**config.mk**
```make
export PLATFORM = ihp-sg13g2
export DESIGN_NAME = ext_pipe
export DESIGN_NICKNAME = d
export VERILOG_FILES = /design/src/rtl/ext_pkg.sv /design/src/rtl/ext_core.sv /design/src/rtl/ext_pipe.sv
export SDC_FILE = /design/constraint.sdc
export NUM_CORES = 1
export LEC_CHECK = 0
export CORE_MARGIN = 17
export CORE_UTILIZATION = 60
export CTS_BUF_LIST = sg13g2_buf_8 sg13g2_buf_16
export DETAILED_ROUTE_END_ITERATION = 7
export DONT_BUFFER_PORTS = 1
export PLACE_DENSITY = 0.86
export SYNTH_ARGS = -nofsm -noshare
export SYNTH_HDL_FRONTEND = slang
export SYNTH_SLANG_ARGS = --single-unit
```
**constraint.sdc**
```tcl
create_clock -name clk -period 1.4 [get_ports clk]
set_input_delay 0.28 -clock clk [delete_from_list [all_inputs] [get_ports clk]]
set_output_delay 0.28 -clock clk [all_outputs]
set_load 0.005 [all_outputs]
```
**src/rtl/ext_pkg.sv**
```systemverilog
// Shared definitions for the extension unit: op encoding, lane widths and
// the default value driven for illegal requests.
package ext_pkg;

  localparam int OP_W   = 3;
  localparam int BYTE_W = 8;
  localparam int HALF_W = 16;

  localparam logic [63:0] ILLEGAL_DEFAULT = 64'h0000_0000_1234_5678;

  typedef enum logic [OP_W-1:0] {
    EXT_ZERO = 3'd0,
    EXT_SIGN = 3'd1,
    EXT_LUI  = 3'd2,
    EXT_LB   = 3'd3,
    EXT_LBU  = 3'd4,
    EXT_LH   = 3'd5,
    EXT_LHU  = 3'd6,
    EXT_ILL  = 3'd7
  } ext_op_e;

endpackage

```
**src/rtl/ext_core.sv**
```systemverilog
// Purely combinational extender: immediate zero/sign/LUI and byte/half load
// lanes. Usable on its own wherever a non-registered extender is needed.
module ext_core
  import ext_pkg::*;
#(
  parameter int DATA_W = 32,
  parameter int IMM_W  = 16,
  parameter logic [DATA_W-1:0] ILLEGAL_VAL = DATA_W'(ILLEGAL_DEFAULT),
  localparam int OFF_W = $clog2(DATA_W/8)
) (
  input  logic [OP_W-1:0]   op,
  input  logic [IMM_W-1:0]  imm,
  input  logic [DATA_W-1:0] word,
  input  logic [OFF_W-1:0]  off,
  output logic [DATA_W-1:0] data,
  output logic              err
);

  logic [BYTE_W-1:0] lane_b;
  logic [HALF_W-1:0] lane_h;

  // Shifting the word down by the byte offset keeps every lane select in range.
  assign lane_b = BYTE_W'(word >> {off, 3'b000});
  assign lane_h = HALF_W'(word >> {off, 3'b000});

  always_comb begin
    // NOTE: defaults first so every path assigns data/err and no latch is inferred.
    data = ILLEGAL_VAL;
    err  = 1'b1;
    case (ext_op_e'(op))
      EXT_ZERO: begin data = {{(DATA_W-IMM_W){1'b0}}, imm};         err = 1'b0; end
      EXT_SIGN: begin data = {{(DATA_W-IMM_W){imm[IMM_W-1]}}, imm}; err = 1'b0; end
      EXT_LUI:  begin data = {imm, {(DATA_W-IMM_W){1'b0}}};         err = 1'b0; end
      EXT_LB:   begin data = {{(DATA_W-BYTE_W){lane_b[BYTE_W-1]}}, lane_b}; err = 1'b0; end
      EXT_LBU:  begin data = {{(DATA_W-BYTE_W){1'b0}}, lane_b};           err = 1'b0; end
      EXT_LH: if (!off[0]) begin
        data = {{(DATA_W-HALF_W){lane_h[HALF_W-1]}}, lane_h};
        err  = 1'b0;
      end
      EXT_LHU: if (!off[0]) begin
        data = {{(DATA_W-HALF_W){1'b0}}, lane_h};
        err  = 1'b0;
      end
      default: ;
    endcase
  end

endmodule

```
**src/rtl/ext_pipe.sv**
```systemverilog
// Registered extension stage: ext_core followed by a main output register and
// a skid register, giving full throughput and a registered in_ready.
module ext_pipe
  import ext_pkg::*;
#(
  parameter int DATA_W = 32,
  parameter int IMM_W  = 16,
  parameter logic [DATA_W-1:0] ILLEGAL_VAL = DATA_W'(ILLEGAL_DEFAULT),
  localparam int OFF_W = $clog2(DATA_W/8)
) (
  input  logic              clk,
  input  logic              reset,
  input  logic              flush,
  input  logic              in_valid,
  output logic              in_ready,
  input  logic [OP_W-1:0]   in_op,
  input  logic [IMM_W-1:0]  in_imm,
  input  logic [DATA_W-1:0] in_word,
  input  logic [OFF_W-1:0]  in_off,
  output logic              out_valid,
  input  logic              out_ready,
  output logic [DATA_W-1:0] out_data,
  output logic              out_err
);

  typedef struct packed {
    logic              valid;
    logic              err;
    logic [DATA_W-1:0] data;
  } entry_t;

  entry_t m_q, s_q, new_e;
  logic   accept, xfer;

  ext_core #(
    .DATA_W      (DATA_W),
    .IMM_W       (IMM_W),
    .ILLEGAL_VAL (ILLEGAL_VAL)
  ) u_core (
    .op   (in_op),
    .imm  (in_imm),
    .word (in_word),
    .off  (in_off),
    .data (new_e.data),
    .err  (new_e.err)
  );
  assign new_e.valid = 1'b1;

  // A request arriving together with flush is dropped even if it was accepted.
  assign accept = in_valid && in_ready && !flush;
  assign xfer   = m_q.valid && out_ready;

  always_ff @(posedge clk) begin
    // NOTE: data fields are cleared on reset too, so outputs read zero after
    // reset; otherwise they change only when an entry is loaded.
    if (reset) begin
      m_q <= '0;
      s_q <= '0;
    end else if (flush) begin
      m_q.valid <= 1'b0;
      s_q.valid <= 1'b0;
    end else if (xfer) begin
      if (s_q.valid) begin
        m_q       <= s_q;
        s_q.valid <= 1'b0;
      end else if (accept) begin
        m_q <= new_e;
      end else begin
        m_q.valid <= 1'b0;
      end
    end else if (accept) begin
      // NOTE: non-blocking updates so M and S both see pre-edge values.
      if (!m_q.valid) m_q <= new_e;
      else            s_q <= new_e;
    end
  end

  assign in_ready  = !s_q.valid;
  assign out_valid = m_q.valid;
  assign out_data  = m_q.data;
  assign out_err   = m_q.err;

endmodule

```
==> impl.org, run 1 <==
** Status
- Run status :: finished with violations
- The final reports fail on DRC, fanout limit.

** Clock network
- CTS tree :: built
- In this run the post-CTS setup repair buffer count came out at 0.
- Worst-skew pair later-pin latency :: 0.30 ns
- In this run the clock root is driven by a sg13g2_buf_8.
- Clock-pin slew was measured on the worst setup and hold paths at 0.03 ns.
- Clock sink count :: 68
- The H-tree was split into 4 levels.
- Buffers inserted during clock tree synthesis total 17.
- No sink is reached through more buffers than the 2 on the longest clock path.

** Critical path
- Critical Setup Path Class :: flip-flop to flip-flop
- Critical R2R Capture :: out_data[13]
- Worst-path cell with the longest stage delay :: sg13g2_dfrbpq_1
- Category of the worst setup path launch point :: flip-flop
- The worst register-to-register path begins at out_valid.
- Worst stage delay on the critical path :: 0.21 ns
- For the worst setup path, the data required time is 1.53 ns.
- For flop-to-flop paths, the worst setup slack is 0.12 ns.
- Of all nets on the critical path, the largest fanout is 8.
- The signal on the critical path passes through nor2b_2, nor4_2, buf_2, buf_4, o21ai_1, a221oi_1.
- For the worst flop-to-flop path, the logic depth is 6.
- Critical path capture point type :: flip-flop
- CP arrival :: 1.41 ns

** Floorplanning
- Effective utilization at floorplan :: 0.621
- Die boundary width :: 143 um
- Top-level I/O count :: 93
- DIE HEIGHT :: 143 um
- The region available for standard cell placement spans 0.0115 mm2.
- Standard-cell rows :: 28
- The floorplan step defined a die boundary enclosing 0.0205 mm2.
- Tap cells :: 0

** STA
- Actual slew at the worst max-slew pin :: 0.251 ns
- The worst pin sits at a relative slew slack of 0.900.
- Adding up every negative setup slack in the final design gives 0 ns.
- Derived from the worst setup path, the maximum achievable clock frequency is 0.781 GHz.
- Final cycle utilization of the critical path :: 0.914
- The routed design could run at a clock period as short as 1.28 ns.
- The number of hold-slack violations in the final timing report came to 0.
- The clock arrives with 0.0182 ns of skew.
- The number of max-fanout violations in the final report came to 1.
- Unrepaired setup endpoints after global routing :: no
- The max-slew violation total from the final report is 0.
- Finish-stage setup viols :: 0

** Power and ir drop
- Worst VDD drop :: 0.00681 V
- After layout, the design draws a total of 5.49 mW.
- Power Internal :: 4.58 mW
- For this design the total switching power over the nets is 0.912 mW.
- Comb pwr share :: 0.056
- P per Cell Area :: 664 mW/mm2
- Proportion of power drawn by the clock network :: 0.442
- Fraction of power spent switching nets :: 0.166
- Leak :: 250 nW
- Share of power burned in registers :: 0.501

** Final layout
- Finished layout cell area :: 0.00827 mm2
- Relative to the synthesized area, the layout overhead comes to 16.0%.
- 0 antenna diodes ended up in the layout.
- Fraction of final layout cells sized beyond drive strength 1 :: 0.0722
- Number of nets in the finished design :: 574
- Non-filler cells, final :: 526

** Global routing
- Metal2 layer usage reported by global route :: 0.269
- In the global route stage, Metal4 resource usage came out at 0.00547.
- Global routing Metal3 resource utilization :: 0.178
- Across every metal layer, demand over resource in global routing totals 0.110.
- Sum of overflow across all layers after global routing :: 0
- The via count of the first global-routing pass was 3518.
- The initial antenna violation count came to 0.
- In this run the most used layer during global routing was Metal2.
- Entering global routing, the biggest net connects 43 pins.
- The first global-routing pass estimated 24500 um of wire.

** Logic synthesis
- In the synthesized netlist the dominant register cell turns out to be sg13g2_dfrbpq_1.
- Synthesis inferred 68 register bits.
- A synthesized cell averages 16.7 um2.
- Total number of yosys warnings :: 1
- In the synthesized netlist, the number of instances is 428.
- The number of different library cells used by synthesis comes to 34.
- Of the synthesized area, sequential elements account for 0.467.
- Netlist Area Pre-Place :: 0.00713 mm2

** Route
- The first detailed-routing pass took 8 iterations.
- The routed design has 15900 um of wire.
- Count of nets left with antenna violations after detail routing :: 0
- Summing over every cut layer, the via total after detailed routing is 3528.
- The detailed router finished its first iteration with 417 violations.
- In the routed layout, each cell is associated on average with a via count of 6.71.
- Final routed wire length divided by cell count :: 30.2 um
- For this run, design rule violations remaining after detail routing come to 4.

** Placement
- DPL Wire Length :: 12400 um
- The congestion estimate from routability-driven global placement came to 0.661.
- Placed Cells incl. Taps :: 497
- Port buffering added 0 buffers.
- Area of placed instances :: 0.00745 mm2

** Min path
- The path with the worst hold slack has its endpoint at out_valid.
- Counting instances, the worst hold path has a depth of 1.
- The startpoint identified for the worst hold timing path is flush.
- The tightest min-delay check is of the input port to flip-flop type.

** Flow run
- Max-cap violation count :: 0
[metrics by stage]
step | setup slack [ns] | hold WS (ns) | utilization
final | 0.120 | 0.0326 | 0.721
after global routing | 0.0418 | 0.0148 | 0.721
after CTS | 0.0642 | 0.0269 | 0.720
after detailed placement | 0.0659 | 0.298 | 0.649
after global placement | 0.0994 | 0.281 | 0.649
after floorplan | 0.122 | 0.274 | -
[flip-flops by register name, summed over array words and instances (netlist names)]
signal,count
out_data,32
out_err,1
out_valid,1
s_q,34
[cell families after synthesis]
logic type      synth area share
simple gates               0.172
compound gates             0.207
mux                       0.0631
buf+inv                   0.0875
flops                      0.467
other cells              0.00102
xor+xnor                 0.00204
[timing repair]
item | in CTS | in global routing
hold endpoints to repair | 0 | 0
endpoints found under the setup margin | 0 | 7
hold buffers | 0 | 0
gates resized for setup | 0 | 3
[final cells by class]
cell class	instances	area, um2
clock buffer	17	749
clock inverter	12	65.3
fill	528	3210
inverter	14	78.0
multi-input combinational	298	3170
sequential	68	3330
tie	68	494
timing repair buffer	49	383
[power groups by stage]
stage / logic [mW] / registers [mW] / clock network (mW)
4_1_cts: 0.302 / 2.76 / 2.46
6_report: 0.310 / 2.75 / 2.43
5_1_grt: 0.345 / 2.76 / 2.55
2_1_floorplan: 0.287 / 2.76 / 0
3_5_place_dp: 0.295 / 2.78 / 0
3_3_place_gp: 0.286 / 2.78 / 0
[critical path: cells and delay by family (launching register included)]
kind / cells / cell delay (ns)
simple gates: 2 / 0.32
flops: 1 / 0.21
compound gates: 2 / 0.26
buf+inv: 2 / 0.31
[Yosys cell counts, types with 2 or more instances]
library cell | count | area (um2)
sg13g2_nor4_2 | 2 | 43.5
sg13g2_buf_4 | 6 | 87.1
sg13g2_mux4_1 | 8 | 305
sg13g2_or2_1 | 2 | 18.1
sg13g2_nand3_1 | 10 | 90.7
sg13g2_nand2_1 | 47 | 341
sg13g2_buf_8 | 6 | 142
sg13g2_nor3_1 | 9 | 81.6
sg13g2_inv_1 | 13 | 70.8
sg13g2_nor2b_2 | 3 | 38.1
sg13g2_nor2b_1 | 9 | 81.6
sg13g2_a22oi_1 | 5 | 54.2
sg13g2_a21oi_1 | 50 | 454
sg13g2_buf_1 | 20 | 145
sg13g2_nand4_1 | 8 | 87.1
sg13g2_mux2_1 | 8 | 145
sg13g2_nor4_1 | 9 | 98.0
sg13g2_nor2_1 | 14 | 102
sg13g2_and2_1 | 19 | 172
sg13g2_o21ai_1 | 55 | 499
sg13g2_a221oi_1 | 27 | 392
sg13g2_a21o_1 | 6 | 76.2
sg13g2_buf_2 | 14 | 127
sg13g2_dfrbpq_1 | 68 | 3330
[worst max path at each step]
stage,startpoint,to,slack [ns],cells after the start
finish,out_valid,out_data[13],0.12,6
global route,out_valid,out_data[0],0.04,6
CTS,out_valid,out_data[31],0.06,7
detailed placement,in_off[1],out_data[27],0.07,6
global placement,in_off[1],s_q[9],0.1,6
floorplan,in_off[1],out_data[16],0.12,9
[routing by layer]
layer   part of all wire  routed length (um)
Metal2              0.48                7640
Metal5                 0                   0
Metal3              0.46                7300
Metal4             0.061                 967
[placed cells by master (no fill, tap or decap), types with 2 or more instances in the layout]
cell	n
sg13g2_buf_16	16
sg13g2_nor2b_1	8
sg13g2_nand4_1	8
sg13g2_nand3_1	10
sg13g2_buf_2	11
sg13g2_tiehi	68
sg13g2_a21oi_1	50
sg13g2_a22oi_1	5
sg13g2_nor4_2	2
sg13g2_dfrbpq_1	68
sg13g2_a221oi_1	27
sg13g2_nor4_1	9
sg13g2_mux2_1	8
sg13g2_mux4_1	8
sg13g2_nand2_1	47
sg13g2_nor2b_2	4
sg13g2_buf_1	37
sg13g2_inv_1	25
sg13g2_o21ai_1	55
sg13g2_or2_1	2
sg13g2_nor2_1	14
sg13g2_a21o_1	6
sg13g2_and2_1	19
sg13g2_nor3_1	9
No activity file was read; power rests on OpenSTA's default activity.
==> run 2, diff against run 1 <==
- CTS_BUF_LIST: sg13g2_buf_8 sg13g2_buf_16 -> not set
==> run 2 against run 1 <==
The run ends with fanout limit unresolved. Sequential share of layout area increased by 1.5 points. Critical path depth increased by 1. Worst hold slack got worse by 0.023 ns. Utilization decreased by 2.6 points. Power decreased by 18%. Combinational power increased by 2%.
==> impl.org, run 2 (synthesis gave the netlist of run 1 again) <==
** STA
- Minimum clock period after layout :: 1.27 ns
- Actual slew at the worst max-slew pin :: 0.248 ns
- Slew margin rel. :: 0.901
- Clock skew :: 0.00324 ns
- The max-slew violation total from the final report is 0.
- Setup repair after global routing left no endpoint under its margin.
- In the finished design, the share of the clock period the worst path needs comes to 0.904.
- Setup slack closes at 0.134 ns.
- Fmax achieved :: 0.790 GHz
- Adding up every negative setup slack in the final design gives 0 ns.
- The number of hold-slack violations in the final timing report is 0.
- Finish-stage setup viols :: 0
- The number of max-fanout violations in the final report was 1.

** Power and ir drop
- After layout, the design draws a total of 4.51 mW.
- Dividing total power by cell area gives a power density of 566 mW/mm2.
- Worst VDD drop :: 0.00521 V
- In this run the static leakage power is 259 nW.

** Route
- Count of nets left with antenna violations after detail routing :: 0
- Final routed wire length divided by cell count :: 29.6 um
- Remaining routing DRC violations :: 0
- Dividing the detail-routed via count by the number of cells gives 6.73.
- The final route contains 3569 vias.
- The first detailed-routing pass took 4 iterations.
- Total Wirelength :: 15700 um
- Number of DRC markers after the initial detailed-route iteration :: 369

** Global routing
- First-pass GRT wire length :: 23800 um
- Pin count of the biggest net entering global routing :: 43
- The via count of the first global-routing pass is 3450.
- Total global routing track utilization :: 0.107
- Number of antenna violations at the first check in global routing :: 0
- For this run the aggregate overflow at the end of global routing stands at 0.

** Clock network
- Worst-skew pair later-pin latency :: 0.33 ns
- Post-CTS repair timing setup buffer count :: 0
- Longest Clk Path Bufs :: 2
- The cell sitting at the root of the clock tree is a sg13g2_buf_4.
- CTS tree :: built
- Maximum level of the CTS H-tree :: 4
- Clock sink count :: 68
- After clock tree synthesis, the clock-pin slew on the worst setup and hold paths is 0.03 ns.
- Number of buffers inserted during clock tree synthesis :: 17

** Critical path
- For this design, the slowest cell found on the critical path is sg13g2_dfrbpq_1.
- Critical path capture point type :: flip-flop
- Critical Setup Path Class :: flip-flop to flip-flop
- At the worst endpoint, the required time is 1.60 ns.
- Traced cell by cell, the critical path runs through nor2b_2, or4_1, buf_2, buf_2, buf_1, a22oi_1, nor2_1.
- STA classifies the critical path startpoint as a flip-flop.
- CP arrival :: 1.47 ns
- Setup slack on the worst reg-to-reg path comes out at 0.13 ns.
- Along the worst path, the maximum fanout reaches 8.
- Worst stage delay on the critical path :: 0.23 ns
- Among the stages of the critical path, the cell type that occurs most often is sg13g2_buf_2.

** Placement
- Detailed placement ended at an HPWL of 12400 um.
- Area of placed instances :: 0.00745 mm2
- Routability congestion estimate from global placement :: 0.661
- Worst setup slack before clock tree synthesis :: 0.0659 ns
- Port buffering added 0 buffers.

** Final layout
- Combined area of the multi-input logic cells :: 0.00317 mm2
- Relative area change from synthesis to final layout :: 11.9%
- Register cell area after layout :: 0.00333 mm2
- The finished cells cover 0.00798 mm2.
- Most frequent cells in the layout :: sg13g2_dfrbpq_1, sg13g2_tiehi, sg13g2_o21ai_1, sg13g2_a21oi_1, sg13g2_nand2_1
- Of the cells placed in the final design, the portion with a size suffix greater than 1 is 0.0679.
- At the end of the flow the core is filled with cells to 0.695.
- The number of antenna diodes in the final layout is 0.
- After the last flow step, the layout net total stands at 578.
- # fillers :: 547
- The register with the most flip-flops in the layout has 34 of them.
- Register ranked first by flip-flop count :: s_q

** Floorplanning
- Core ar. :: 0.0115 mm2
- Tap cells :: 0
- The floorplan step defined a die boundary enclosing 0.0205 mm2.
- The floorplan step set the die height to 143 um.
- The floorplan has 28 rows.
- For this design the top-level I/O count stands at 93.
- For this configuration, the core starts out at a cell density of 0.621.
- Measured along the x axis, the die boundary spans 143 um.

** Flow run
- Across the run, the number of max-cap violations was 0.

** Status
- Violated checks :: fanout limit
- Run status :: finished with violations

** Min path
- The min-delay analysis places its worst path in the category input port to flip-flop.
==> run 2: stage by stage <==
step                hold slack (ns)  instances
detailed placement            0.298        497
global route               0.000866        530
CTS                         0.00261        527
global placement              0.281        497
floorplan                     0.274        495
finish                       0.0100        530
==> run 2: where the power goes <==
part	switching, mW	total (mW)	internal, mW
Sequential	0.0319	2.75	2.72
Clock	0.562	1.45	0.885
Combinational	0.184	0.315	0.131
Total	0.778	4.51	3.73
==> run 2: layout make-up <==
type	count	share of cell area
multi-input cells	298	0.398
repair buffers	53	0.0557
inverters	14	0.00978
flip-flops and latches	68	0.418
clock inverters	12	0.00819
clock buffers	17	0.0491
tie cells	68	0.0619
==> run 2: metal layers <==
metal	track usage	wire length, um
Metal2	0.264	7410
Metal3	0.172	7260
Metal4	0.00365	947
Metal5	0	54
==> run 2: what timing repair did <==
item	4_1_cts	5_1_grt
hold buffers	1	3
hold endpoints to repair	1	3
gates resized for setup	0	1
setup endpoints to repair	0	5
==> run 2: path summary, 6_finish.rpt <==
kind	cells after the start	startpoint	end
max	7	out_valid	out_data[31]
min reg2reg	2	s_q[9]	s_q[9]
max reg2reg	7	out_valid	out_data[31]
min	1	reset	out_data[9]
==> run 2: critical path, delay by kind of cell (launching register included) <==
kind | cells | cell delay [ns]
flip-flops | 1 | 0.23
AO/OA/AOI/OAI | 1 | 0.11
AND/OR/NAND/NOR | 3 | 0.38
buffers and inverters | 3 | 0.41
==> run 3, diff against run 2 <==
- PLACE_DENSITY: 0.86 -> 0.79
==> run 3 against run 2 <==
Clock power about the same. Clock-buffer cell count unchanged. The flow still finishes with violations (fanout limit). Via count down 2.3%.
==> impl.org, run 3 (synthesis gave the netlist of run 1 again) <==
** Final layout
- Compared with the post-synthesis result, the final layout area differs by 11.6%.
- Largest register FFs :: 34
- Fraction of final layout cells sized beyond drive strength 1 :: 0.0728
- # fillers :: 530
- Ranked by flip-flop count, first place goes to s_q.
- Leaving out fill and tap cells, the most frequent cell in the layout is sg13g2_tiehi.
- Number of antenna repair diodes :: 0
- At the end of the flow the core is filled with cells to 0.693.
- Most frequent cells in the layout :: sg13g2_tiehi, sg13g2_dfrbpq_1, sg13g2_o21ai_1, sg13g2_a21oi_1, sg13g2_nand2_1
- Number of nets in the finished design :: 570

** Route
- Total routed wire length on the Metal2 layer :: 7080 um
- Count of vias placed by the detailed router :: 3487
- Count of nets left with antenna violations after detail routing :: 0
- Total length of routed Metal3 wires :: 7540 um
- The first routing iteration left 333 violations.
- Remaining routing DRC violations :: 0
- Top layer in use :: Metal5
- Total Wirelength :: 15600 um
- Detailed routing placed a total of 941 um of wire on Metal4.
- Final routed wire length divided by cell count :: 29.8 um
- First drt pass iteration count :: 4
- In the routed layout, each cell is associated on average with a via count of 6.68.

** Floorplanning
- Top-level I/O count :: 93
- DIE HEIGHT :: 143 um
- Die boundary width :: 143 um
- Tap cells :: 0
- Core ar. :: 0.0115 mm2
- Effective utilization at floorplan :: 0.621
- The floorplan has 28 rows.
- DIE AREA :: 0.0205 mm2

** STA
- Actual slew at the worst max-slew pin :: 0.302 ns
- Setup TNS :: 0 ns
- Setup violations remaining at the end of the flow were counted as 0.
- Setup repair after global routing left no endpoint under its margin.
- Final hold analysis gives a worst-case slack of 0.00251 ns.
- The number of max-fanout violations in the final report was 2.
- Final worst-path setup slack :: 0.144 ns
- Derived from the worst setup path, the maximum achievable clock frequency is 0.796 GHz.
- Clock skew on the completed layout was measured at 0.00278 ns.
- Max-slew violation count :: 0
- Measured against its own limit, the worst slew margin works out to 0.879.
- Number of endpoints with negative hold slack in the final report :: 0
- The clock period could shrink to 1.26 ns.
- Final cycle utilization of the critical path :: 0.897

** Global routing
- The via count of the first global-routing pass is 3434.
- First-pass GRT wire length :: 23400 um
- In the global route stage, overall resource usage came out at 0.105.
- The initial antenna violation count came to 0.
- Sum of overflow across all layers after global routing :: 0
- Pin count of the biggest net entering global routing :: 43

** Clock network
- Maximum level of the CTS H-tree :: 4
- Worst-skew pair later-pin latency :: 0.33 ns
- Clock sink count :: 68
- CTS tree :: built
- Counting the buffers created by CTS gives 17.
- Clock-pin slew was measured on the worst setup and hold paths at 0.03 ns.
- In this run the clock root is driven by a sg13g2_buf_4.
- Longest Clk Path Bufs :: 2

** Flow run
- Max-cap violation count :: 0

** Power and ir drop
- The analysis attributes to net switching a power of 0.790 mW.
- P per Cell Area :: 569 mW/mm2
- Design Power :: 4.53 mW
- Leak :: 265 nW
- Comb pwr share :: 0.071
- Share of power burned in registers :: 0.608
- Of the total power, the share spent switching nets is 0.174.
- Across the VDD grid, the largest voltage drop is 0.00768 V.
- Power Internal :: 3.74 mW
- Proportion of power drawn by the clock network :: 0.322

** Status
- The final reports fail on fanout limit.
- The run finished, with violations left.

** Min path
- Hold crit path type :: input port to flip-flop
- Counting instances, the worst hold path has a depth of 1.
- In this run the most critical hold path is launched from reset.
- Hold Path End :: s_q[2]

** Critical path
- The startpoint identified for the worst register-to-register timing path is s_q[33].
- The worst register-to-register path has a depth of 6.
- For the worst setup path, the data required time is 1.60 ns.
- Critical path capture point type :: flip-flop
- On the worst path, the slowest cell contributes a delay of 0.20 ns.
- The critical path goes through nand2b_1, nor3_2, and2_1, nor2b_2, buf_1, a221oi_1.
- CP arrival :: 1.46 ns
- For this design, the slowest cell found on the critical path is sg13g2_dfrbpq_1.
- Critical Setup Path Class :: flip-flop to flip-flop
- Category of the worst setup path launch point :: flip-flop
- Largest fanout of any net on the critical path :: 7
- Across all register-to-register paths, the minimum setup slack is 0.14 ns.
- Critical R2R Capture :: out_data[19]

** Placement
- DPL Wire Length :: 12300 um
- Routability congestion estimate from global placement :: 0.670
- Number of buffers inserted by port buffering :: 0
- Worst setup slack before clock tree synthesis :: 0.00406 ns
run 3: changes by cell type in the layout (fill, tap and decap cells not counted), sizes merged:
cell and change:
buf -8
run 3: how the worst max path moves through the flow:
| stage | from | endpoint | slack (ns) | depth (start not counted) |
|---|---|---|---|---|
| floorplan | in_off[1] | out_data[16] | 0.12 | 9 |
| CTS | out_valid | out_data[27] | 0.003 | 6 |
| global placement | in_off[1] | out_data[17] | 0.05 | 6 |
| global route | out_valid | out_data[14] | 0.03 | 7 |
| detailed placement | in_off[1] | out_data[27] | 0.004 | 6 |
| finish | s_q[33] | out_data[19] | 0.14 | 6 |
run 3: routing by layer:
layer   global-route usage  vias up
Metal5                   0        -
Metal4             0.00160        4
Metal3               0.179      184
Metal2               0.248     1586
Metal1                   -     1713
run 3: metrics by stage:
stage / instance area, um2 / std cells
6_report: 7960 / 522
5_1_grt: 7960 / 522
4_1_cts: 7880 / 517
3_5_place_dp: 7400 / 487
3_3_place_gp: 7400 / 487
2_1_floorplan: 7620 / 495
run 3: power by group through the flow:
stage | Sequential, mW | Clock (mW) | Combinational [mW]
final | 2.75 | 1.46 | 0.320
after global routing | 2.76 | 1.57 | 0.358
after CTS | 2.75 | 1.49 | 0.301
after detailed placement | 2.78 | 0 | 0.297
after global placement | 2.78 | 0 | 0.289
after floorplan | 2.76 | 0 | 0.287
run 3: area by class of cell:
type                       count  area, um2  area share
multi-input combinational    298       3180       0.400
tie                           68        494      0.0620
sequential                    68       3330       0.419
timing repair buffer          45        414      0.0520
clock buffer                  17        392      0.0492
clock inverter                12       65.3     0.00821
inverter                      14       78.0     0.00980
run 3: timing repair:
action | CTS | global route
resized for setup | 0 | 5
endpoints found under the setup margin | 0 | 35
setup buffers | 0 | 2
hold endpoints to repair | 2 | 9
hold buffers | 1 | 3
run 3: critical path, delay by kind of cell, from the launching register on:
| family | cells | cell delay [ns] |
|---|---|---|
| flops | 1 | 0.20 |
| buf+inv | 1 | 0.17 |
| simple gates | 4 | 0.64 |
| compound gates | 1 | 0.11 |
